This run uses the ASAP7 PDK with modified .lib files. The gates' delay, capacitance and power values were changed, so the results differ from those of the original ASAP7. The other PDK files (.lef, .gds, wire RC) are unchanged.

**config.mk**
```make
export PLATFORM = asap7
export DESIGN_NAME = control_fsm
export DESIGN_NICKNAME = d
export VERILOG_FILES = /design/src/rtl/ctrl_pkg.sv /design/src/rtl/alu_decoder.sv /design/src/rtl/control_fsm.sv
export SDC_FILE = /design/constraint.sdc
export NUM_CORES = 1
export LEC_CHECK = 0
export ABC_AREA = 1
export BC_NLDM_LIB_FILES = /design/modified/asap7sc7p5t_AO_RVT_FF_nldm_211120.lib /design/modified/asap7sc7p5t_INVBUF_RVT_FF_nldm_220122.lib /design/modified/asap7sc7p5t_OA_RVT_FF_nldm_211120.lib /design/modified/asap7sc7p5t_SIMPLE_RVT_FF_nldm_211120.lib /design/modified/asap7sc7p5t_SEQ_RVT_FF_nldm_220123.lib
export BUFFER_PORTS_ARGS = -buffer_cell BUFx2_ASAP7_75t_R
export CORE_MARGIN = 1
export CORE_UTILIZATION = 49
export CORNER = BC
export DETAILED_ROUTE_END_ITERATION = 8
export PLACE_DENSITY = 0.85
export SYNTH_ARGS = -nofsm -noshare
export SYNTH_HDL_FRONTEND = slang
export SYNTH_SLANG_ARGS = --single-unit
```
**constraint.sdc**
```tcl
# times in ps, capacitances in fF
create_clock -name clk -period 520 [get_ports clk]
set_clock_uncertainty 10 [all_clocks]
set_input_delay 26 -clock clk [delete_from_list [all_inputs] [get_ports clk]]
set_output_delay 26 -clock clk [all_outputs]
set_load 2 [all_outputs]
```
**src/rtl/ctrl_pkg.sv**
```systemverilog
// Shared encodings for the multicycle ARM-subset main controller.
package ctrl_pkg;

    typedef enum logic [3:0] {
        S_FETCH  = 4'd0,
        S_DECODE = 4'd1,
        S_MEMADR = 4'd2,
        S_MEMRD  = 4'd3,
        S_MEMWB  = 4'd4,
        S_MEMWR  = 4'd5,
        S_EXECR  = 4'd6,
        S_EXECI  = 4'd7,
        S_ALUWB  = 4'd8,
        S_BRANCH = 4'd9
    } state_t;

    localparam logic [1:0] ALU_ADD = 2'b00;
    localparam logic [1:0] ALU_SUB = 2'b01;
    localparam logic [1:0] ALU_AND = 2'b10;
    localparam logic [1:0] ALU_ORR = 2'b11;

    localparam logic [1:0] OP_DP  = 2'b00;
    localparam logic [1:0] OP_MEM = 2'b01;
    localparam logic [1:0] OP_BR  = 2'b10;
    localparam logic [1:0] OP_UND = 2'b11;

    localparam logic [1:0] RES_ALUOUT    = 2'b00;
    localparam logic [1:0] RES_READDATA  = 2'b01;
    localparam logic [1:0] RES_ALURESULT = 2'b10;

    localparam logic [1:0] SRCB_RD2    = 2'b00;
    localparam logic [1:0] SRCB_EXTIMM = 2'b01;
    localparam logic [1:0] SRCB_FOUR   = 2'b10;

    localparam logic [3:0] CMD_AND = 4'b0000;
    localparam logic [3:0] CMD_SUB = 4'b0010;
    localparam logic [3:0] CMD_ADD = 4'b0100;
    localparam logic [3:0] CMD_CMP = 4'b1010;
    localparam logic [3:0] CMD_ORR = 4'b1100;

    localparam logic [3:0] PC_REG = 4'd15;

    // C and V are only meaningful for the arithmetic operations.
    function automatic logic cv_applies(input logic [1:0] alu_ctl);
        return (alu_ctl == ALU_ADD) || (alu_ctl == ALU_SUB);
    endfunction

endpackage

```
**src/rtl/alu_decoder.sv**
```systemverilog
// Combinational ALU decoder: maps Funct[4:1]/S to ALU operation, flag-write and CMP suppression.
module alu_decoder
    import ctrl_pkg::*;
(
    input  logic       enable,
    input  logic [5:0] Funct,
    output logic [1:0] ALUControl,
    output logic [1:0] FlagW,
    output logic       NoWrite
);

    logic cmd_valid_s;

    // Decode the data-processing command; unknown commands act as a flag-less, write-suppressed ADD.
    always_comb begin
        ALUControl  = ALU_ADD;
        FlagW       = 2'b00;
        NoWrite     = 1'b0;
        cmd_valid_s = 1'b0;
        if (enable) begin
            cmd_valid_s = 1'b1;
            case (Funct[4:1])
                CMD_ADD: ALUControl = ALU_ADD;
                CMD_SUB: ALUControl = ALU_SUB;
                CMD_AND: ALUControl = ALU_AND;
                CMD_ORR: ALUControl = ALU_ORR;
                CMD_CMP: begin
                    ALUControl = ALU_SUB;
                    NoWrite    = 1'b1;
                end
                default: begin
                    ALUControl  = ALU_ADD;
                    NoWrite     = 1'b1;
                    cmd_valid_s = 1'b0;
                end
            endcase
            if (cmd_valid_s) begin
                FlagW = {Funct[0], Funct[0] & cv_applies(ALUControl)};
            end else begin
                FlagW = 2'b00;
            end
        end else begin
            cmd_valid_s = 1'b0;
        end
    end

endmodule

```
**src/rtl/control_fsm.sv**
```systemverilog
// Multicycle main controller: Moore FSM over fetch/decode/execute/memory/writeback
// producing unconditional control requests and datapath selects.
module control_fsm
    import ctrl_pkg::*;
(
    input  logic       clk,
    input  logic       rst_n,
    input  logic [1:0] Op,
    input  logic [5:0] Funct,
    input  logic [3:0] Rd,
    output logic       PCS,
    output logic       NextPC,
    output logic       RegW,
    output logic       MemW,
    output logic       NoWrite,
    output logic [1:0] FlagW,
    output logic       IRWrite,
    output logic       AdrSrc,
    output logic [1:0] ResultSrc,
    output logic       ALUSrcA,
    output logic [1:0] ALUSrcB,
    output logic [1:0] ALUControl,
    output logic [1:0] ImmSrc,
    output logic [1:0] RegSrc,
    output logic [3:0] state
);

    state_t     state_q, state_d;
    logic       irwrite_s, nextpc_s, regw_s, memw_s, branch_s, alu_en_s;
    logic [1:0] dec_flagw_s;
    logic       dec_nowrite_s;

    // State register.
    always_ff @(posedge clk or negedge rst_n) begin
        if (!rst_n) begin
            state_q <= S_FETCH;
        end else begin
            state_q <= state_d;
        end
    end

    // Next-state logic.
    always_comb begin
        state_d = S_FETCH;
        case (state_q)
            S_FETCH:  state_d = S_DECODE;
            S_DECODE: begin
                case (Op)
                    OP_MEM:  state_d = S_MEMADR;
                    OP_DP:   state_d = Funct[5] ? S_EXECI : S_EXECR;
                    OP_BR:   state_d = S_BRANCH;
                    default: state_d = S_FETCH;
                endcase
            end
            S_MEMADR: state_d = Funct[0] ? S_MEMRD : S_MEMWR;
            S_MEMRD:  state_d = S_MEMWB;
            S_EXECR:  state_d = S_ALUWB;
            S_EXECI:  state_d = S_ALUWB;
            default:  state_d = S_FETCH;
        endcase
    end

    // Moore output decode; selects keep their FETCH values while in reset since state is FETCH.
    always_comb begin
        irwrite_s = 1'b0;
        nextpc_s  = 1'b0;
        regw_s    = 1'b0;
        memw_s    = 1'b0;
        branch_s  = 1'b0;
        alu_en_s  = 1'b0;
        AdrSrc    = 1'b0;
        ALUSrcA   = 1'b0;
        ALUSrcB   = SRCB_RD2;
        ResultSrc = RES_ALUOUT;
        case (state_q)
            S_FETCH: begin
                irwrite_s = 1'b1;
                nextpc_s  = 1'b1;
                ALUSrcA   = 1'b1;
                ALUSrcB   = SRCB_FOUR;
                ResultSrc = RES_ALURESULT;
            end
            S_DECODE: begin
                ALUSrcA   = 1'b1;
                ALUSrcB   = SRCB_FOUR;
                ResultSrc = RES_ALURESULT;
            end
            S_MEMADR: ALUSrcB = SRCB_EXTIMM;
            S_MEMRD:  AdrSrc = 1'b1;
            S_MEMWB: begin
                ResultSrc = RES_READDATA;
                regw_s    = 1'b1;
            end
            S_MEMWR: begin
                AdrSrc = 1'b1;
                memw_s = 1'b1;
            end
            S_EXECR:  alu_en_s = 1'b1;
            S_EXECI: begin
                ALUSrcB  = SRCB_EXTIMM;
                alu_en_s = 1'b1;
            end
            S_ALUWB: begin
                regw_s   = 1'b1;
                alu_en_s = 1'b1;
            end
            S_BRANCH: begin
                ALUSrcB   = SRCB_EXTIMM;
                ResultSrc = RES_ALURESULT;
                branch_s  = 1'b1;
            end
            default: irwrite_s = 1'b0;
        endcase
    end

    alu_decoder u_alu_decoder (
        .enable     (alu_en_s),
        .Funct      (Funct),
        .ALUControl (ALUControl),
        .FlagW      (dec_flagw_s),
        .NoWrite    (dec_nowrite_s)
    );

    // Strobes are masked by reset so an abandoned instruction can emit nothing.
    assign IRWrite = irwrite_s & rst_n;
    assign NextPC  = nextpc_s & rst_n;
    assign RegW    = regw_s & rst_n;
    assign MemW    = memw_s & rst_n;
    assign NoWrite = dec_nowrite_s & rst_n;
    assign FlagW   = dec_flagw_s & {2{rst_n}};
    assign PCS     = (branch_s | (regw_s & (Rd == PC_REG))) & rst_n;
    assign ImmSrc  = Op;
    assign RegSrc  = {(Op == OP_MEM), (Op == OP_BR)};
    assign state   = state_q;

endmodule
```
**asap7_excerpts/config.mk**
```make
# Excerpt of asap7/config.mk
# A value set with ?= is a default, which the design's own settings replace.
export DONT_USE_CELLS          = *x1p*_ASAP7* *xp*_ASAP7*
export DONT_USE_CELLS          += SDF* ICG*
export MIN_ROUTING_LAYER       ?= M2
export MIN_CLK_ROUTING_LAYER   ?= M4
export MAX_ROUTING_LAYER       ?= M7
```
**asap7_excerpts/tech.lef**
```lef
# Excerpt of asap7/lef/asap7_tech_1x_201209.lef
LAYER M2
  TYPE ROUTING ;
  DIRECTION HORIZONTAL ;
  WIDTH 0.018 ;
  PITCH 0.045 0.036 ;
END M2
LAYER M3
  TYPE ROUTING ;
  DIRECTION VERTICAL ;
  PITCH 0.036 ;
  WIDTH 0.018 ;
END M3
LAYER M4
  TYPE ROUTING ;
  DIRECTION HORIZONTAL ;
  PITCH 0.048 ;
  WIDTH 0.024 ;
END M4
LAYER M5
  TYPE ROUTING ;
  DIRECTION VERTICAL ;
  PITCH 0.048 ;
  WIDTH 0.024 ;
END M5
LAYER M6
  TYPE ROUTING ;
  DIRECTION HORIZONTAL ;
  PITCH 0.064 ;
  WIDTH 0.032 ;
END M6
LAYER M7
  TYPE ROUTING ;
  DIRECTION VERTICAL ;
  PITCH 0.064 ;
  WIDTH 0.032 ;
  TYPE ROUTING ;
  DIRECTION VERTICAL ;
END M7
# Excerpt of asap7/lef/asap7sc7p5t_28_R_1x_220121a.lef
SITE asap7sc7p5t
  CLASS CORE ;
  SIZE 0.054 BY 0.270 ;
END asap7sc7p5t
```
**asap7_excerpts/setRC.tcl**
```tcl
# Excerpt of asap7/setRC.tcl
# Resistance in kohm and capacitance in fF, per um of wire. Final timing uses extracted values instead.
set_layer_rc -layer M2 -resistance 4.62311E-02 -capacitance 1.84542E-01
set_layer_rc -layer M3 -resistance 3.63251E-02 -capacitance 1.53955E-01
set_layer_rc -layer M4 -resistance 2.03083E-02 -capacitance 1.89434E-01
set_layer_rc -layer M5 -resistance 1.93005E-02 -capacitance 1.71593E-01
set_layer_rc -layer M6 -resistance 1.18619E-02 -capacitance 1.76146E-01
set_layer_rc -layer M7 -resistance 1.25311E-02 -capacitance 1.47030E-01
set_wire_rc -signal -resistance 3.23151E-02 -capacitance 1.73323E-01
set_wire_rc -clock -resistance 5.13971E-02 -capacitance 1.44549E-01
```
**asap7_excerpts/modified/cells.lib**
```liberty
/* modified .lib (not the original values) */
/* Excerpt of the modified library that the flow read. It holds, for a selection of cell families,
   the type with the most instances after synthesis of the first run. Some cells of the worst setup
   path after layout of the first run are included. Some of that path's arcs have their delay table,
   with only the index points near the path's slews and loads. Further tables are examples, with
   their first few index points only. Units and nominal conditions, the same in each file, are given
   once. Everything else is left out. */
/* /design/modified/asap7sc7p5t_AO_RVT_FF_nldm_211120.lib (modified) */
library (asap7sc7p5t_AO_RVT_FF_nldm_211120) {
  delay_model : table_lookup;
  capacitive_load_unit (1,ff);
  leakage_power_unit : "1pW";
  time_unit : "1ps";
  voltage_unit : "1V";
  nom_voltage : 0.77;
  lu_table_template (delay_template_7x7_x1) {
    variable_1 : input_net_transition;
    variable_2 : total_output_net_capacitance;
  }
  cell (AOI21x1_ASAP7_75t_R) {
    area : 0.11664;
    leakage_power () {
      value : 158.353;
    }
    pin (Y) {
      direction : output;
      function : "(!A1 * !B) + (!A2 * !B)";
      timing () {
        related_pin : "A1";
        timing_sense : negative_unate;
        timing_type : combinational;
        cell_rise (delay_template_7x7_x1) {
          index_1 ("5, 10");
          index_2 ("0.36, 0.72, 1.44");
          values ( \
            "7.63922, 8.96559, 11.4928", \
            "8.84269, 10.3172, 12.8882" \
          );
        }
      }
    }
    pin (A1) {
      direction : input;
      capacitance : 1.26459;
    }
    pin (A2) {
      direction : input;
      capacitance : 1.11157;
    }
    pin (B) {
      direction : input;
      capacitance : 1.26645;
    }
  }
}
/* /design/modified/asap7sc7p5t_INVBUF_RVT_FF_nldm_220122.lib (modified) */
library (asap7sc7p5t_INVBUF_RVT_FF_nldm_211120) {
  lu_table_template (delay_template_7x7_x1) {
    variable_1 : input_net_transition;
    variable_2 : total_output_net_capacitance;
  }
  cell (BUFx2_ASAP7_75t_R) {
    area : 0.0729;
    leakage_power () {
      value : 148.733;
    }
    pin (Y) {
      direction : output;
      function : "A";
      timing () {
        related_pin : "A";
        timing_sense : positive_unate;
        timing_type : combinational;
        cell_fall (delay_template_7x7_x1) {
          index_1 ("10, 20, 40");
          index_2 ("1.44, 2.88, 5.76");
          values ( \
            "21.3469, 24.488, 29.8644", \
            "25.7852, 28.9387, 34.319", \
            "32.5366, 35.8739, 41.4376" \
          );
        }
      }
    }
    pin (A) {
      direction : input;
      capacitance : 0.513567;
    }
  }
  cell (INVx1_ASAP7_75t_R) {
    area : 0.04374;
    leakage_power () {
      value : 59.0353;
    }
    pin (Y) {
      direction : output;
      function : "!A";
    }
    pin (A) {
      direction : input;
      capacitance : 0.683716;
    }
  }
  cell (INVx2_ASAP7_75t_R) {
    area : 0.05832;
    pin (Y) {
      direction : output;
      function : "!A";
      timing () {
        related_pin : "A";
        timing_sense : negative_unate;
        timing_type : combinational;
        cell_fall (delay_template_7x7_x1) {
          index_1 ("10, 20, 40, 80");
          index_2 ("1.44, 2.88");
          values ( \
            "8.49513, 11.7044", \
            "10.6823, 14.9654", \
            "13.406, 19.1943", \
            "16.5637, 24.2428" \
          );
        }
      }
    }
    pin (A) {
      direction : input;
      capacitance : 1.32045;
    }
  }
}
/* /design/modified/asap7sc7p5t_OA_RVT_FF_nldm_211120.lib (modified) */
library (asap7sc7p5t_OA_RVT_FF_nldm_211120) {
  lu_table_template (delay_template_7x7_x1) {
    variable_1 : input_net_transition;
    variable_2 : total_output_net_capacitance;
  }
  cell (OA21x2_ASAP7_75t_R) {
    area : 0.10206;
    leakage_power () {
      value : 149.175;
    }
    pin (Y) {
      direction : output;
      function : "(A1 * B) + (A2 * B)";
      timing () {
        related_pin : "A1";
        timing_sense : positive_unate;
        timing_type : combinational;
        cell_rise (delay_template_7x7_x1) {
          index_1 ("5, 10");
          index_2 ("1.44, 2.88, 5.76");
          values ( \
            "23.828, 27.6833, 34.2871", \
            "26.0544, 29.9107, 36.5094" \
          );
        }
      }
    }
    pin (A1) {
      direction : input;
      capacitance : 0.723478;
    }
    pin (A2) {
      direction : input;
      capacitance : 0.758733;
    }
    pin (B) {
      direction : input;
      capacitance : 0.744496;
    }
  }
}
/* /design/modified/asap7sc7p5t_SIMPLE_RVT_FF_nldm_211120.lib (modified) */
library (asap7sc7p5t_SIMPLE_RVT_FF_nldm_250407) {
  lu_table_template (delay_template_7x7) {
    variable_1 : input_net_transition;
    variable_2 : total_output_net_capacitance;
  }
  power_lut_template (power_template_7x7) {
    variable_1 : input_transition_time;
    variable_2 : total_output_net_capacitance;
  }
  cell (AND2x2_ASAP7_75t_R) {
    area : 0.08748;
    cell_leakage_power : 169.071;
    leakage_power () {
      value : 169.071;
    }
    pin (Y) {
      direction : output;
      function : "(A * B)";
      timing () {
        related_pin : "A";
        timing_sense : positive_unate;
        timing_type : combinational;
        cell_rise (delay_template_7x7) {
          index_1 ("5, 10");
          index_2 ("1.44, 2.88");
          values ( \
            "19.7907, 23.1795", \
            "21.1117, 24.4972" \
          );
        }
      }
    }
    pin (A) {
      direction : input;
      capacitance : 0.508974;
    }
    pin (B) {
      direction : input;
      capacitance : 0.51931;
    }
  }
  cell (NAND2x1_ASAP7_75t_R) {
    area : 0.08748;
    cell_leakage_power : 176.715;
    leakage_power () {
      value : 176.715;
    }
    pin (Y) {
      direction : output;
      function : "(!A) + (!B)";
      timing () {
        related_pin : "A";
        timing_sense : negative_unate;
        timing_type : combinational;
        cell_rise (delay_template_7x7) {
          index_1 ("10, 20, 40");
          index_2 ("1.44, 2.88");
          values ( \
            "11.9786, 16.0931", \
            "15.4254, 19.7022", \
            "20.5512, 26.1237" \
          );
        }
      }
      internal_power () {
        related_pin : "B";
        rise_power (power_template_7x7) {
          index_1 ("5, 10, 20");
          index_2 ("0.72, 1.44, 2.88");
          values ( \
            "0.137266, 0.150076, 0.161797", \
            "0.125194, 0.136309, 0.149236", \
            "0.120927, 0.127576, 0.136496" \
          );
        }
      }
    }
    pin (A) {
      direction : input;
      capacitance : 0.971082;
    }
    pin (B) {
      direction : input;
      capacitance : 0.972495;
    }
  }
  cell (NOR2x1_ASAP7_75t_R) {
    area : 0.08748;
    cell_leakage_power : 111.471;
    leakage_power () {
      value : 111.471;
    }
    pin (Y) {
      direction : output;
      function : "(!A * !B)";
      internal_power () {
        related_pin : "B";
        rise_power (power_template_7x7) {
          index_1 ("5, 10");
          index_2 ("0.72, 1.44, 2.88");
          values ( \
            "0.361322, 0.369672, 0.376388", \
            "0.352038, 0.358963, 0.368088" \
          );
        }
      }
    }
    pin (A) {
      direction : input;
      capacitance : 1.00228;
    }
    pin (B) {
      direction : input;
      capacitance : 1.01585;
    }
  }
  cell (NOR2x2_ASAP7_75t_R) {
    area : 0.1458;
    pin (Y) {
      direction : output;
      function : "(!A * !B)";
      timing () {
        related_pin : "B";
        timing_sense : negative_unate;
        timing_type : combinational;
        cell_fall (delay_template_7x7) {
          index_1 ("20, 40");
          index_2 ("1.44, 2.88");
          values ( \
            "12.4196, 16.0587", \
            "15.6332, 20.3636" \
          );
        }
      }
    }
    pin (A) {
      direction : input;
      capacitance : 1.93965;
    }
    pin (B) {
      direction : input;
      capacitance : 2.04845;
    }
  }
  cell (TIEHIx1_ASAP7_75t_R) {
    area : 0.04374;
    cell_leakage_power : 1.63456;
    leakage_power () {
      value : 1.63456;
    }
    pin (H) {
      direction : output;
      function : "1";
    }
  }
}
/* /design/modified/asap7sc7p5t_SEQ_RVT_FF_nldm_220123.lib (modified) */
library (asap7sc7p5t_SEQ_RVT_FF_nldm_220123) {
  lu_table_template (delay_template_7x7) {
    variable_1 : input_net_transition;
    variable_2 : total_output_net_capacitance;
  }
  power_lut_template (passive_power_template_7x1) {
    variable_1 : input_transition_time;
  }
  cell (DFFASRHQNx1_ASAP7_75t_R) {
    area : 0.37908;
    leakage_power () {
      value : 230.712;
    }
    pin (QN) {
      direction : output;
      function : "IQN";
      timing () {
        related_pin : "CLK";
        timing_sense : non_unate;
        timing_type : rising_edge;
        cell_fall (delay_template_7x7) {
          index_1 ("5, 10");
          index_2 ("5.76, 11.52");
          values ( \
            "101.502, 129.466", \
            "104.265, 132.228" \
          );
        }
      }
    }
    pin (CLK) {
      direction : input;
      capacitance : 0.447805;
      internal_power () {
        when : "(!D * !RESETN * !SETN * !QN)";
        rise_power (passive_power_template_7x1) {
          index_1 ("5, 10");
          values ( \
            "0.217425, 0.214279" \
          );
        }
      }
    }
    pin (D) {
      direction : input;
      capacitance : 0.554852;
    }
    pin (RESETN) {
      direction : input;
      capacitance : 0.714589;
    }
    pin (SETN) {
      direction : input;
      capacitance : 1.03637;
    }
    ff (IQN,IQNN) {
      clear : "!SETN";
      clocked_on : "CLK";
      next_state : "!D";
      preset : "!RESETN";
    }
  }
}
```
The following results are with the modified .lib, not the original.
# After elaboration in Yosys (flattened, before gate mapping)
# Index checks and enable logic that the tools add are counted.
# W data, S select, Z words.
[totals] regBits=4 inputBits=14 output_inout_bits=24 word_cells=64
[classes] n_eq_ne=17 mux=22 bitwise=9 reduce_logical=15
[ops] operator="$eq A4 B3 Y1 const B" count=5
[ops] operator="$eq A4 B4 Y1 const B" count=5
[ops] operator="$pmux W4 S5" count=1
[ops] operator="$eq A4 B2 Y1 const B" count=3
[ops] operator="$mux W1" count=12
[ops] operator="$pmux W4 S3" count=1
[ops] operator="$reduce_or A2 Y1" count=5
[ops] operator="$reduce_or A3 Y1" count=3
[ops] operator="$logic_not A4 Y1" count=2
[ops] operator="$mux W2" count=4
[ops] operator="$pmux W2 S2" count=2
[ops] operator="$and A1 B1 Y1" count=7
[ops] operator="$pmux W2 S3" count=1
[ops] operator="$reduce_or A5 Y1" count=1
[ops] operator="$eq A2 B1 Y1 const B" count=2
[ops] operator="$eq A4 B1 Y1 const B" count=1
[ops] operator="$logic_not A2 Y1" count=2
[ops] operator="$reduce_or A4 Y1" count=1
[ops] operator="$mux W3" count=1
[ops] operator="$and A2 B2 Y2" count=1
[ops] operator="$eq A2 B2 Y1 const B" count=1
[ops] operator="$logic_or A1 B1 Y1" count=1
[ops] operator="$or A1 B1 Y1" count=1

# Longest topological paths before layout
# Gate-level depths: netlist of the first run.
[depth] depth_word=10 ltp_mapped=7 mapped_depth_nobuf=6

# Modules after synthesis
# Synthesis of the first run repeated with hierarchy kept, for this count alone.
[unflattened] cells_unflattened=93 hier_area_um2=10.337
[modules_own_cells] module="control_fsm" n_inst=1 cells_per_inst=73 area_per_inst_um2=8.106 seq_area_each_um2=1.516
[modules_own_cells] module="alu_decoder" n_inst=1 cells_per_inst=20 area_per_inst_um2=2.231 seq_area_each_um2=0.000

# Worst setup path after synthesis of the first run
# Ideal clock, no wire load.
[synth_timing] path_kind="reg-to-output" from="register state_q[1], in the netlist state[1]" to="output ALUSrcB[0]" arrival_time_ps=217.6 required_time_ps=484.0 setup_slack_ps=266.4 stages_incl_launch_ff=6 n_path_buf=0 path_cell_list="DFFASRHQNx1 > INVx6 > NOR2x2 > NAND2x1 > NAND2x1 > AO21x2"
[synth_between] elab_chain_len=3 elab_cells_between_ends=8 classes_between="4 x eq/ne; 1 x mux; 3 x reduce/logical"
[synth_rtl] element="from (decl)" line_no="control_fsm.sv:28" rtl="state_t state_q, state_d;"
[synth_rtl] element="from (signal assigned)" line_no="control_fsm.sv:38" rtl="state_q <= state_d;"
[synth_rtl] element="$eq A4 B3 Y1, or another cell as far along" line_no="control_fsm.sv:75" rtl="case (state_q)"
[synth_rtl] element="$reduce_or A3 Y1 (no line) or $reduce_or A2 Y1 (tied branches)"
[synth_rtl] element="$pmux W2 S2 *" line_no="control_fsm.sv:75"
[synth_rtl] element="to (decl)" line_no="control_fsm.sv:21" rtl="output logic [1:0] ALUSrcB,"
# Mark *: on every way between the ends. The rest lies on a longest branch, timed or not.

# Final worst setup path of the first run
[layout_timing] from="register state_q[0], in the netlist state[0]" to="output FlagW[0]"
[layout_between] elab_chain_len=5 elab_cells_between_ends=7 classes_between="3 x eq/ne; 2 x mux; 1 x bitwise; 1 x reduce/logical"
[layout_rtl] element="$eq A4 B3 Y1 or $eq A4 B4 Y1 (tied branches)" line_no="control_fsm.sv:75"
[layout_rtl] element="$reduce_or A3 Y1 (no line) *"
[layout_rtl] element="$mux W1 *" line_no="control_fsm.sv:75"
[layout_rtl] element="$mux W2 *" line_no="alu_decoder.sv:20" rtl="if (enable) begin"
[layout_rtl] element="$and A2 B2 Y2 *" line_no="control_fsm.sv:130" rtl="assign FlagW = dec_flagw_s & {2{rst_n}};"
[layout_rtl] element="to (decl)" line_no="control_fsm.sv:16" rtl="output logic [1:0] FlagW,"
# Marks and branches as above.

# Cells and area after synthesis of the first run, for the excerpt's cell types
[synth_cell_usage] lib_cell="NAND2x1" count=14 area_um2=1.225
[synth_cell_usage] lib_cell="NOR2x1" count=8 area_um2=0.700
[synth_cell_usage] lib_cell="INVx1" count=8 area_um2=0.350
[synth_cell_usage] lib_cell="INVx2" count=5 area_um2=0.292
[synth_cell_usage] lib_cell="DFFASRHQNx1" count=4 area_um2=1.516
[synth_cell_usage] lib_cell="NOR2x2" count=4 area_um2=0.583
[synth_cell_usage] lib_cell="AOI21x1" count=4 area_um2=0.467
[synth_cell_usage] lib_cell="BUFx2" count=4 area_um2=0.292
[synth_cell_usage] lib_cell="AND2x2" count=3 area_um2=0.262
[synth_cell_usage] lib_cell="OA21x2" count=1 area_um2=0.102
[synth_cell_usage] lib_cell="TIEHIx1" count=1 area_um2=0.044
[synth_cell_usage] lib_cell="types not in the excerpt (13)" count=25 area_um2=3.222
[synth_cell_usage] lib_cell="total" count=81 area_um2=9.054

# Cell delays on the worst setup path of the routed design of the first run
# Loads are pin plus wire capacitance. Wire resistance can move a delay away from a plain table lookup.
[layout_launch] path_kind="reg-to-output" launch_clock_arrival_ps=35.4
[layout_path_arcs] lib_cell="DFFASRHQNx1" arc="CLK->QN" edges="rise->fall" input_wire_delay_ps=0.0 input_transition_ps=9.0 load_cap_fF=9.80 arc_delay_ps=122.6 out_arrival_ps=158.0
[layout_path_arcs] lib_cell="NAND2x2" arc="B->Y" edges="fall->rise" input_wire_delay_ps=1.2 input_transition_ps=113.4 load_cap_fF=3.86 arc_delay_ps=31.3 out_arrival_ps=190.5
[layout_path_arcs] lib_cell="INVx2" arc="A->Y" edges="rise->fall" input_wire_delay_ps=0.3 input_transition_ps=36.3 load_cap_fF=1.77 arc_delay_ps=14.1 out_arrival_ps=204.8
[layout_path_arcs] lib_cell="NAND2x1" arc="A->Y" edges="fall->rise" input_wire_delay_ps=0.2 input_transition_ps=18.2 load_cap_fF=2.04 arc_delay_ps=16.5 out_arrival_ps=221.6
[layout_path_arcs] lib_cell="NAND2x2" arc="B->Y" edges="rise->fall" input_wire_delay_ps=0.2 input_transition_ps=23.0 load_cap_fF=6.11 arc_delay_ps=15.5 out_arrival_ps=237.3
[layout_path_arcs] lib_cell="NAND3x2" arc="A->Y" edges="fall->rise" input_wire_delay_ps=0.3 input_transition_ps=23.1 load_cap_fF=3.50 arc_delay_ps=16.6 out_arrival_ps=254.2
[layout_path_arcs] lib_cell="NOR2x2" arc="B->Y" edges="rise->fall" input_wire_delay_ps=0.2 input_transition_ps=24.9 load_cap_fF=0.57 arc_delay_ps=10.8 out_arrival_ps=265.2
[layout_path_arcs] lib_cell="BUFx2" arc="A->Y" edges="fall->fall" input_wire_delay_ps=0.0 input_transition_ps=15.5 load_cap_fF=2.26 arc_delay_ps=25.5 out_arrival_ps=290.7
[layout_capture] arrival_time_ps=291.0 required_time_ps=484.0 setup_slack_ps=193.0

The following results are with the modified .lib, not the original.
==> summary.json, run 1 <==
{
  "report.final.setup_viol": 0,
  "tritoncts_num_sinks": 4,
  "async_flop_share_pct": 100.0,
  "cts_buffer_depth": 2,
  "worstSetupPathType": "reg2out",
  "required_ps": 484,
  "worst_path_most_repeated_cell": "NAND2x2",
  "pre_cts_ws_ps": 233.5,
  "floorplan.die.width_microns": 6.298,
  "grt_pass1_wl_microns": 325,
  "drc": 0,
  "area_growth_syn_to_layout_pct": 38.49,
  "layout_min_cycle_time_ps": 327.0,
  "critical_path.max_fanout": 5,
  "multi_input_area_sq_um": 5.963,
  "root_buffer": "BUFx2",
  "synth.yosys.seq_area_share_pct": 16.75,
  "timing.fmax_ghz": 3.058,
  "post_dr_vias_cell": 5.200,
  "hold_viol": 0,
  "numCtsBuffers": 3,
  "place.port_buffers": 37,
  "tightestPinTransition_ps": 124.5,
  "drt-pass1-iter-count": 2,
  "cts.htree.levels": 1,
  "synth.lib_cells_used.distinct": 24,
  "route.final.wire_length_microns": 189,
  "number_of_flip_flops_in_the_largest_register": 4,
  "timing.final.crit_share_pct": 62.88,
  "route.detailed.wl_per_inst_microns": 1.260,
  "grt_pass1_vias": 780,
  "final_common_cell": "BUFx2",
  "fp.dieArea_sq_um": 39.66,
  "share_of_post_route_cells_with_drive_strength_above_1_pct": 55.83,
  "type_of_destination_of_the_critical_path": "output port",
  "detailedRoute.firstIterationViolations": 6,
  "chipHeight_microns": 6.298,
  "fillCellCount": 112,
  "cts_repair_resize_count": 0,
  "floorplan.core_area_sq_um": 17.28,
  "critical_path.max_stage_delay_ps": 123,
  "final_slew_violations": 0,
  "run_status": "completed",
  "layout.area.seq_sq_um": 1.516,
  "hp-class": "in2reg",
  "worstPathArrival_ps": 291,
  "relative_slew_slack_pct": 61.11,
  "maxCapViolCount": 0,
  "rsz0062_at_grt": "false",
  "cellPowerDensity_nw_per_um2": 10780,
  "static-leakage-power_uw": 0.01419,
  "worstSkewPairLatency_ps": 36,
  "critPathLaunchType": "register",
  "antenna_violating_nets_post_route": 0,
  "diodes_inserted": 0,
  "synth_area_per_cell_sq_um": 0.1118,
  "critical_path.cell_chain": "NAND2x2 > INVx2 > NAND2x1 > NAND2x2 > NAND3x2 > NOR2x2 > BUFx2",
  "yosysWarningCount": 1,
  "grt_start_max_net_pins": 8,
  "detailedPlacementHpwl_microns": 166.2,
  "mappedNetlistArea_sq_um": 9.054,
  "final_nets": 136,
  "setup_tns_ps": 0,
  "row_count": 15,
  "tritoncts": "done",
  "ys_ff_latch": 4,
  "post_synth_inst_count": 81,
  "worst_slack_ps": 193.0,
  "floorplan.initialDensity_pct": 52.40,
  "power.ir.vdd_worst_v": 0.002954,
  "cp_slowest_cell": "DFFASRHQNx1",
  "layout.cells.most_common_list": "BUFx2 (42), NAND2x1 (14), INVx1 (8), NOR2x1 (8), INVx2 (5)",
  "totalPowerFinal_uw": 135.2,
  "finalWeightedCongestion": 0.5117,
  "globalRouteOverflowTotal": 0,
  "synth_flop_cell": "DFFASRHQNx1",
  "track_usage_pct": 6.233,
  "clk_pin_slew_ps": 10,
  "vias": 780,
  "ios": 38
}
-- worst paths after layout --
kind	start	end	slack (ps)	cells past startpoint
setup / recovery	state[0]	FlagW[0]	193	7
hold / removal	Funct[0]	state[1]	0.8	2
setup reg to reg	state[1]	state[2]	271	5
hold reg to reg	state[1]	state[2]	114	2
max in group asynchronous	rst_n	state[0]	469	3
min in group asynchronous	rst_n	state[3]	8	3
-- worst max-delay path: cells and delay by family, from the launching register on --
family | cells | cell delay [ps]
AND/OR/NAND/NOR | 5 | 91
flip-flops | 1 | 123
buffers and inverters | 2 | 40
-- per-stage QoR --
step	instances	hold slack [ps]	cell area (sq um)	util [%]
after global placement	145	9.421	12.17	70.46
final	150	0.8163	12.54	72.57
after global routing	150	1.161	12.54	72.57
after detailed placement	145	9.438	12.17	70.46
after CTS	150	0.9268	12.54	72.57
after floorplan	84	-14.43	9.185	-
-- cells by family after synthesis --
kind of cell | share of synthesized area, %
AO/OA/AOI/OAI | 16.91
buffers and inverters | 16.91
AND/OR/NAND/NOR | 48.95
flip-flops | 16.75
other | 0.4831
-- what timing repair did --
item / in CTS / in global routing
hold buffers: 2 / 0
setup buffers: 0 / 0
endpoints found under the hold margin: 4 / 0
-- routing by layer --
metal	track usage (%)	vias to the layer above	wire (microns)
M1	-	316	-
M6	0	0	0
M4	4.227	20	32
M7	0	-	0
M5	3.688	0	14
M2	11.10	385	55
M3	11.73	59	86
-- layout make-up --
class / count / share of cell area, %
Multi-Input combinational cell: 54 / 47.56
Timing Repair Buffer: 39 / 22.67
Sequential cell: 4 / 12.09
Inverter: 16 / 7.558
Tap cell: 30 / 6.977
Clock buffer: 3 / 1.744
Tie cell: 4 / 1.395
-- synth_stat cells, types with 3 or more instances --
cell | number | area (sq um)
AND3x1 | 3 | 0.2624
AO21x2 | 3 | 0.3062
AO21x1 | 4 | 0.3499
NOR2x2 | 4 | 0.5832
INVx1 | 8 | 0.3499
NAND2x2 | 4 | 0.5832
INVx2 | 5 | 0.2916
BUFx2 | 4 | 0.2916
DFFASRHQNx1 | 4 | 1.516
NAND2x1 | 14 | 1.225
AOI21x1 | 4 | 0.4666
NOR2x1 | 8 | 0.6998
AND2x2 | 3 | 0.2624
-- power by group --
part	internal [uW]	switching, uW	leakage (uW)
Combinational	36.5	63.1	0.0134
Sequential	11.5	14.4	0.000530
Clock	5.71	3.98	0.000223
Note: power is estimated with default switching activity, not from simulation.
==> run 2, diff against run 1 <==
- CORE_UTILIZATION: 49 -> 41
- PLACE_DENSITY: 0.85 -> 0.76
- clock period: 520 -> 280 ps (I/O delays scaled with it)
The following results are with the modified .lib, not the original.
==> summary.json, run 2 (same netlist as run 1, synthesis figures left out) <==
{
  "run_status": "completed",
  "number_of_flip_flops_in_the_largest_register": 4,
  "global_route.usage.m4_pct": 3.401,
  "groute.layer.m2.usage_pct": 10.17,
  "root_buffer": "BUFx2",
  "worst_slack_ps": 2.481,
  "maxCapViolCount": 0,
  "numCtsBuffers": 3,
  "timing.fmax_ghz": 3.603,
  "final_slew_violations": 0,
  "r2r_start": "state[1]",
  "post_dr_vias_cell": 4.867,
  "worstPathArrival_ps": 254,
  "grt_pass1_vias": 807,
  "rsz0062_at_grt": "true",
  "drc": 0,
  "hold_slack_ps": 2.595,
  "antenna_violating_nets_post_route": 0,
  "floorplan.initialDensity_pct": 42.48,
  "finalWeightedCongestion": 0.4966,
  "ios": 38,
  "pre_cts_ws_ps": 27.21,
  "grt_start_max_net_pins": 8,
  "route.detailed.wl_per_inst_microns": 1.206,
  "tightestPinTransition_ps": 46.22,
  "critical_path.max_stage_delay_ps": 70,
  "design_area_sq_um": 13.76,
  "required_ps": 256,
  "tritoncts_num_sinks": 4,
  "setup.worst_path.end": "FlagW[0]",
  "clk_pin_slew_ps": 10,
  "detailedPlacementHpwl_microns": 166,
  "grt_pass1_wl_microns": 312,
  "critical_path.cell_chain": "BUFx3 > INVx4 > NOR2x2 > NAND2x1 > NAND2x2 > NAND3x2 > NOR2x2 > BUFx3",
  "layout_min_cycle_time_ps": 277.5,
  "chipHeight_microns": 6.699,
  "share_of_post_route_cells_with_drive_strength_above_1_pct": 59.54,
  "row_count": 17,
  "fp.dieArea_sq_um": 44.88,
  "globalRouteOverflowTotal": 0,
  "globalRoute.busiestLayer": "M3",
  "detailedRoute.firstIterationViolations": 18,
  "vias": 803,
  "number_of_logic_stages_on_the_critical_path_including_buffering": 8,
  "track_usage_pct": 5.547,
  "drt-pass1-iter-count": 2,
  "timing.critical_path.max_delay_family": "simple AND/OR/NAND/NOR gates",
  "timing.final.crit_share_pct": 99.11,
  "static-leakage-power_uw": 0.01623,
  "diodes_inserted": 0,
  "critPathLaunchType": "register",
  "hp-class": "in2reg",
  "totalPowerFinal_uw": 279.4,
  "final_nets": 147,
  "fillCellCount": 137,
  "timing.critical_path.buf_inv": 3,
  "cts_buffer_depth": 2,
  "reg2reg_depth": 6,
  "cp_slowest_cell": "DFFASRHQNx1",
  "hold_viol": 0,
  "report.final.setup_viol": 0,
  "fraction_of_m3_tracks_used_by_global_routing_pct": 10.55,
  "ff2ff_setup_slack_ps": 66,
  "area_growth_syn_to_layout_pct": 52.02,
  "power.ir.vdd_worst_v": 0.007083,
  "relative_slew_slack_pct": 85.56,
  "cellPowerDensity_nw_per_um2": 20300,
  "floorplan.core_area_sq_um": 21.32,
  "final_common_cell": "BUFx2",
  "worstSkewPairLatency_ps": 36,
  "placed_area_sq_um": 12.55,
  "layout.cells.most_common_list": "BUFx2 (40), NAND2x1 (14), BUFx3 (11), INVx1 (8), NOR2x1 (8)",
  "place.port_buffers": 37,
  "worstSetupPathType": "reg2out",
  "rr_endpoint": "state[2]",
  "type_of_destination_of_the_critical_path": "output port",
  "floorplan.die.width_microns": 6.699,
  "tritoncts": "done",
  "route.final.wire_length_microns": 199,
  "worst_setup_path_startpoint": "state[2]",
  "cts.htree.levels": 1,
  "critical_path.max_fanout": 4
}
## run 2: per-stage QoR
| stage | util [%] | TNS [ps] | cells |
|---|---|---|---|
| after floorplan | - | 0 | 84 |
| after CTS | 61.70 | 0 | 160 |
| after global placement | 58.89 | 0 | 152 |
| after detailed placement | 58.89 | 0 | 152 |
| final | 64.57 | 0 | 165 |
| after global routing | 64.57 | -22.56 | 165 |
## run 2: what timing repair did
item | in CTS | in global routing
gates resized for setup | 0 | 7
hold buffers | 4 | 0
setup buffers | 1 | 5
pin swaps | 0 | 3
hold endpoints to repair | 5 | 0
endpoints found under the setup margin | 6 | 6
## run 2: layout make-up
cell class / count / area, sq um / area share, %
Clock buffer: 3 / 0.2187 / 1.589
Inverter: 16 / 0.9477 / 6.886
Multi-Input combinational cell: 54 / 5.963 / 43.33
Sequential cell: 4 / 1.516 / 11.02
Tap cell: 34 / 0.9914 / 7.203
Tie cell: 4 / 0.1750 / 1.271
Timing Repair Buffer: 50 / 3.951 / 28.71
## run 2: how the worst min path moves through the flow
stage           from       end  slack [ps]  depth (start not counted)
6_report       Op[1]  state[1]           3                          3
5_1_grt        Op[1]  state[1]           2                          3
4_1_cts        Op[1]  state[1]           2                          3
3_5_place_dp   rst_n  state[3]          -2                          1
3_3_place_gp   rst_n  state[3]          -3                          1
2_1_floorplan  rst_n  state[0]         -26                          0
## run 2: report_power, final
part	internal, uW	leakage, uW	switching [uW]
sequential	21.2	0.000530	3.03
combinational	88.1	0.0155	148
clock	10.6	0.000223	7.97
## run 2: layer usage
layer	wire length [microns]	share of wire (%)
M7	0	0
M6	0	0
M2	62	31
M3	96	48
M4	21	11
M5	19	9.5
## run 2: worst min-delay path: cells and delay by family
kind	cells	cell delay, ps
buffers and inverters	1	21
AOI/OAI and AO/OA	1	19
and+or+nand+nor	1	14
==> run 3, diff against run 2 <==
- PLACE_DENSITY: 0.76 -> not set
- PLACE_DENSITY_LB_ADDON: not set -> 0.15
The following results are with the modified .lib, not the original.
==> summary.json, run 3 (same netlist as run 1, synthesis figures left out) <==
{
  "share_of_post_route_cells_with_drive_strength_above_1_pct": 60.45,
  "reg2reg_depth": 6,
  "required_ps": 256,
  "floorplan.die.width_microns": 6.699,
  "rsz0062_at_grt": "true",
  "fillCellCount": 134,
  "place.port_buffers": 37,
  "critical_path.max_fanout": 4,
  "floorplan.initialDensity_pct": 42.48,
  "clk_pin_slew_ps": 9,
  "timing.fmax_ghz": 3.628,
  "chipHeight_microns": 6.699,
  "cts.htree.levels": 1,
  "layout.cells.most_common_list": "BUFx2 (42), NAND2x1 (14), BUFx3 (11), INVx1 (8), NOR2x1 (8)",
  "static-leakage-power_uw": 0.01683,
  "worst_setup_path_startpoint": "state[2]",
  "r2r_start": "state[3]",
  "tritoncts": "done",
  "critical_path.cell_chain": "BUFx3 > INVx4 > NOR2x2 > NAND2x1 > NAND2x2 > AND3x4 > BUFx6f",
  "critPathLaunchType": "register",
  "hp-class": "in2reg",
  "timing.hold.worst.start": "Op[0]",
  "tritoncts_num_sinks": 4,
  "grt_pass1_vias": 785,
  "type_of_destination_of_the_critical_path": "output port",
  "rr_endpoint": "state[1]",
  "sum_of_routed_wire_segments_on_m2_microns": 62,
  "netSwitchingFraction_pct": 56.14,
  "root_buffer": "BUFx2",
  "layout_min_cycle_time_ps": 275.6,
  "area_growth_syn_to_layout_pct": 55.24,
  "maxCapViolCount": 0,
  "finalWeightedCongestion": 0.4918,
  "antenna_violating_nets_post_route": 0,
  "setup.worst_path.end": "NoWrite",
  "power.switching_uw": 160.8,
  "post_dr_vias_cell": 4.929,
  "routed_length_on_m3_microns": 91,
  "route.detailed.wl_per_inst_microns": 1.161,
  "ios": 38,
  "final_slew_violations": 0,
  "final_core_util_pct": 65.94,
  "relative_slew_slack_pct": 85.69,
  "tightestPinTransition_ps": 45.79,
  "report.final.setup_viol": 0,
  "cellPowerDensity_nw_per_um2": 20380,
  "vias": 828,
  "track_usage_pct": 5.431,
  "worstSetupPathType": "reg2out",
  "detailedPlacementHpwl_microns": 161.9,
  "globalRouteOverflowTotal": 0,
  "diodes_inserted": 0,
  "final_nets": 150,
  "numCtsBuffers": 3,
  "drc": 0,
  "hold_viol": 0,
  "final_common_cell": "BUFx2",
  "fp.dieArea_sq_um": 44.88,
  "detailedRoute.firstIterationViolations": 4,
  "critical_path.max_stage_delay_ps": 70,
  "grt_start_max_net_pins": 8,
  "m4_wirelength_microns": 24,
  "cts_buffer_depth": 2,
  "floorplan.core_area_sq_um": 21.32,
  "pwr-share-comb_pct": 85.1,
  "pwr-share-clk_pct": 6.3,
  "number_of_flip_flops_in_the_largest_register": 4,
  "cp_slowest_cell": "DFFASRHQNx1",
  "power.internal_uw": 125.6,
  "drt-pass1-iter-count": 3,
  "run_status": "completed",
  "row_count": 17,
  "timing.final.crit_share_pct": 98.44,
  "worstSkewPairLatency_ps": 36,
  "ff2ff_setup_slack_ps": 49,
  "worstPathArrival_ps": 252,
  "power.ir.vdd_worst_v": 0.007912,
  "hold_slack_ps": 1.964,
  "route.final.wire_length_microns": 195,
  "grt_pass1_wl_microns": 302,
  "seq_power_share_pct": 8.6
}
run 3: changes by cell type in the layout (fill, tap and decap cells not counted), sizes merged:
cell	before	now
BUF	53	56
run 3: area by class of cell:
class | count | area, sq um | area share, %
tie cells | 4 | 0.1750 | 1.245
inverters | 16 | 0.9477 | 6.743
repair buffers | 53 | 4.243 | 30.19
multi-input cells | 54 | 5.963 | 42.43
well taps | 34 | 0.9914 | 7.054
flip-flops and latches | 4 | 1.516 | 10.79
clock buffers | 3 | 0.2187 | 1.556
run 3: routing by layer:
metal | global-route usage (%) | up-vias | share of wire [%]
M1 | - | 344 | -
M2 | 9.582 | 403 | 32
M3 | 10.48 | 57 | 47
M4 | 3.304 | 24 | 12
M5 | 3.582 | 0 | 8.2
M6 | 0 | 0 | 0
M7 | 0 | - | 0
run 3: worst min-delay path by stage:
| stage | to | cells past startpoint |
|---|---|---|
| 4_1_cts | state[2] | 3 |
| 3_3_place_gp | state[0] | 1 |
| 3_5_place_dp | state[1] | 1 |
| 5_1_grt | state[2] | 3 |
| 2_1_floorplan | state[0] | 0 |
| 6_report | state[2] | 3 |
run 3: per-stage QoR:
step / total power, uW / instance area, sq um / setup TNS [ps] / cells / setup slack, ps
2_1_floorplan: 194.4 / 9.185 / 0 / 84 / 38.44
3_3_place_gp: 236.3 / 12.47 / 0 / 151 / 26.06
3_5_place_dp: 237.7 / 12.47 / 0 / 151 / 21.56
4_1_cts: 264.9 / 13.31 / 0 / 162 / 1.133
5_1_grt: 299.9 / 14.06 / -9.711 / 168 / -5.179
6_report: 286.4 / 14.06 / 0 / 168 / 4.362
run 3: timing repair:
action | 4_1_cts | 5_1_grt
hold buffers | 5 | 0
setup endpoints to repair | 8 | 6
gates resized for setup | 0 | 7
setup buffers | 3 | 6
hold endpoints to repair | 5 | 0
pin swaps | 0 | 2
run 3: power groups by stage:
| stage | Sequential, uW | Clock (uW) | Combinational [uW] |
|---|---|---|---|
| global route | 24.9 | 20.1 | 255 |
| CTS | 23.8 | 18.6 | 223 |
| finish | 24.6 | 18.0 | 244 |
| global placement | 30.7 | 0 | 206 |
| floorplan | 34.9 | 0 | 160 |
| detailed placement | 31.1 | 0 | 207 |
run 3: critical path: cells and delay by family (launching register included):
family,cells,cell delay [ps]
DFF,1,70
buffers and inverters,3,66
and+or+nand+nor,4,78
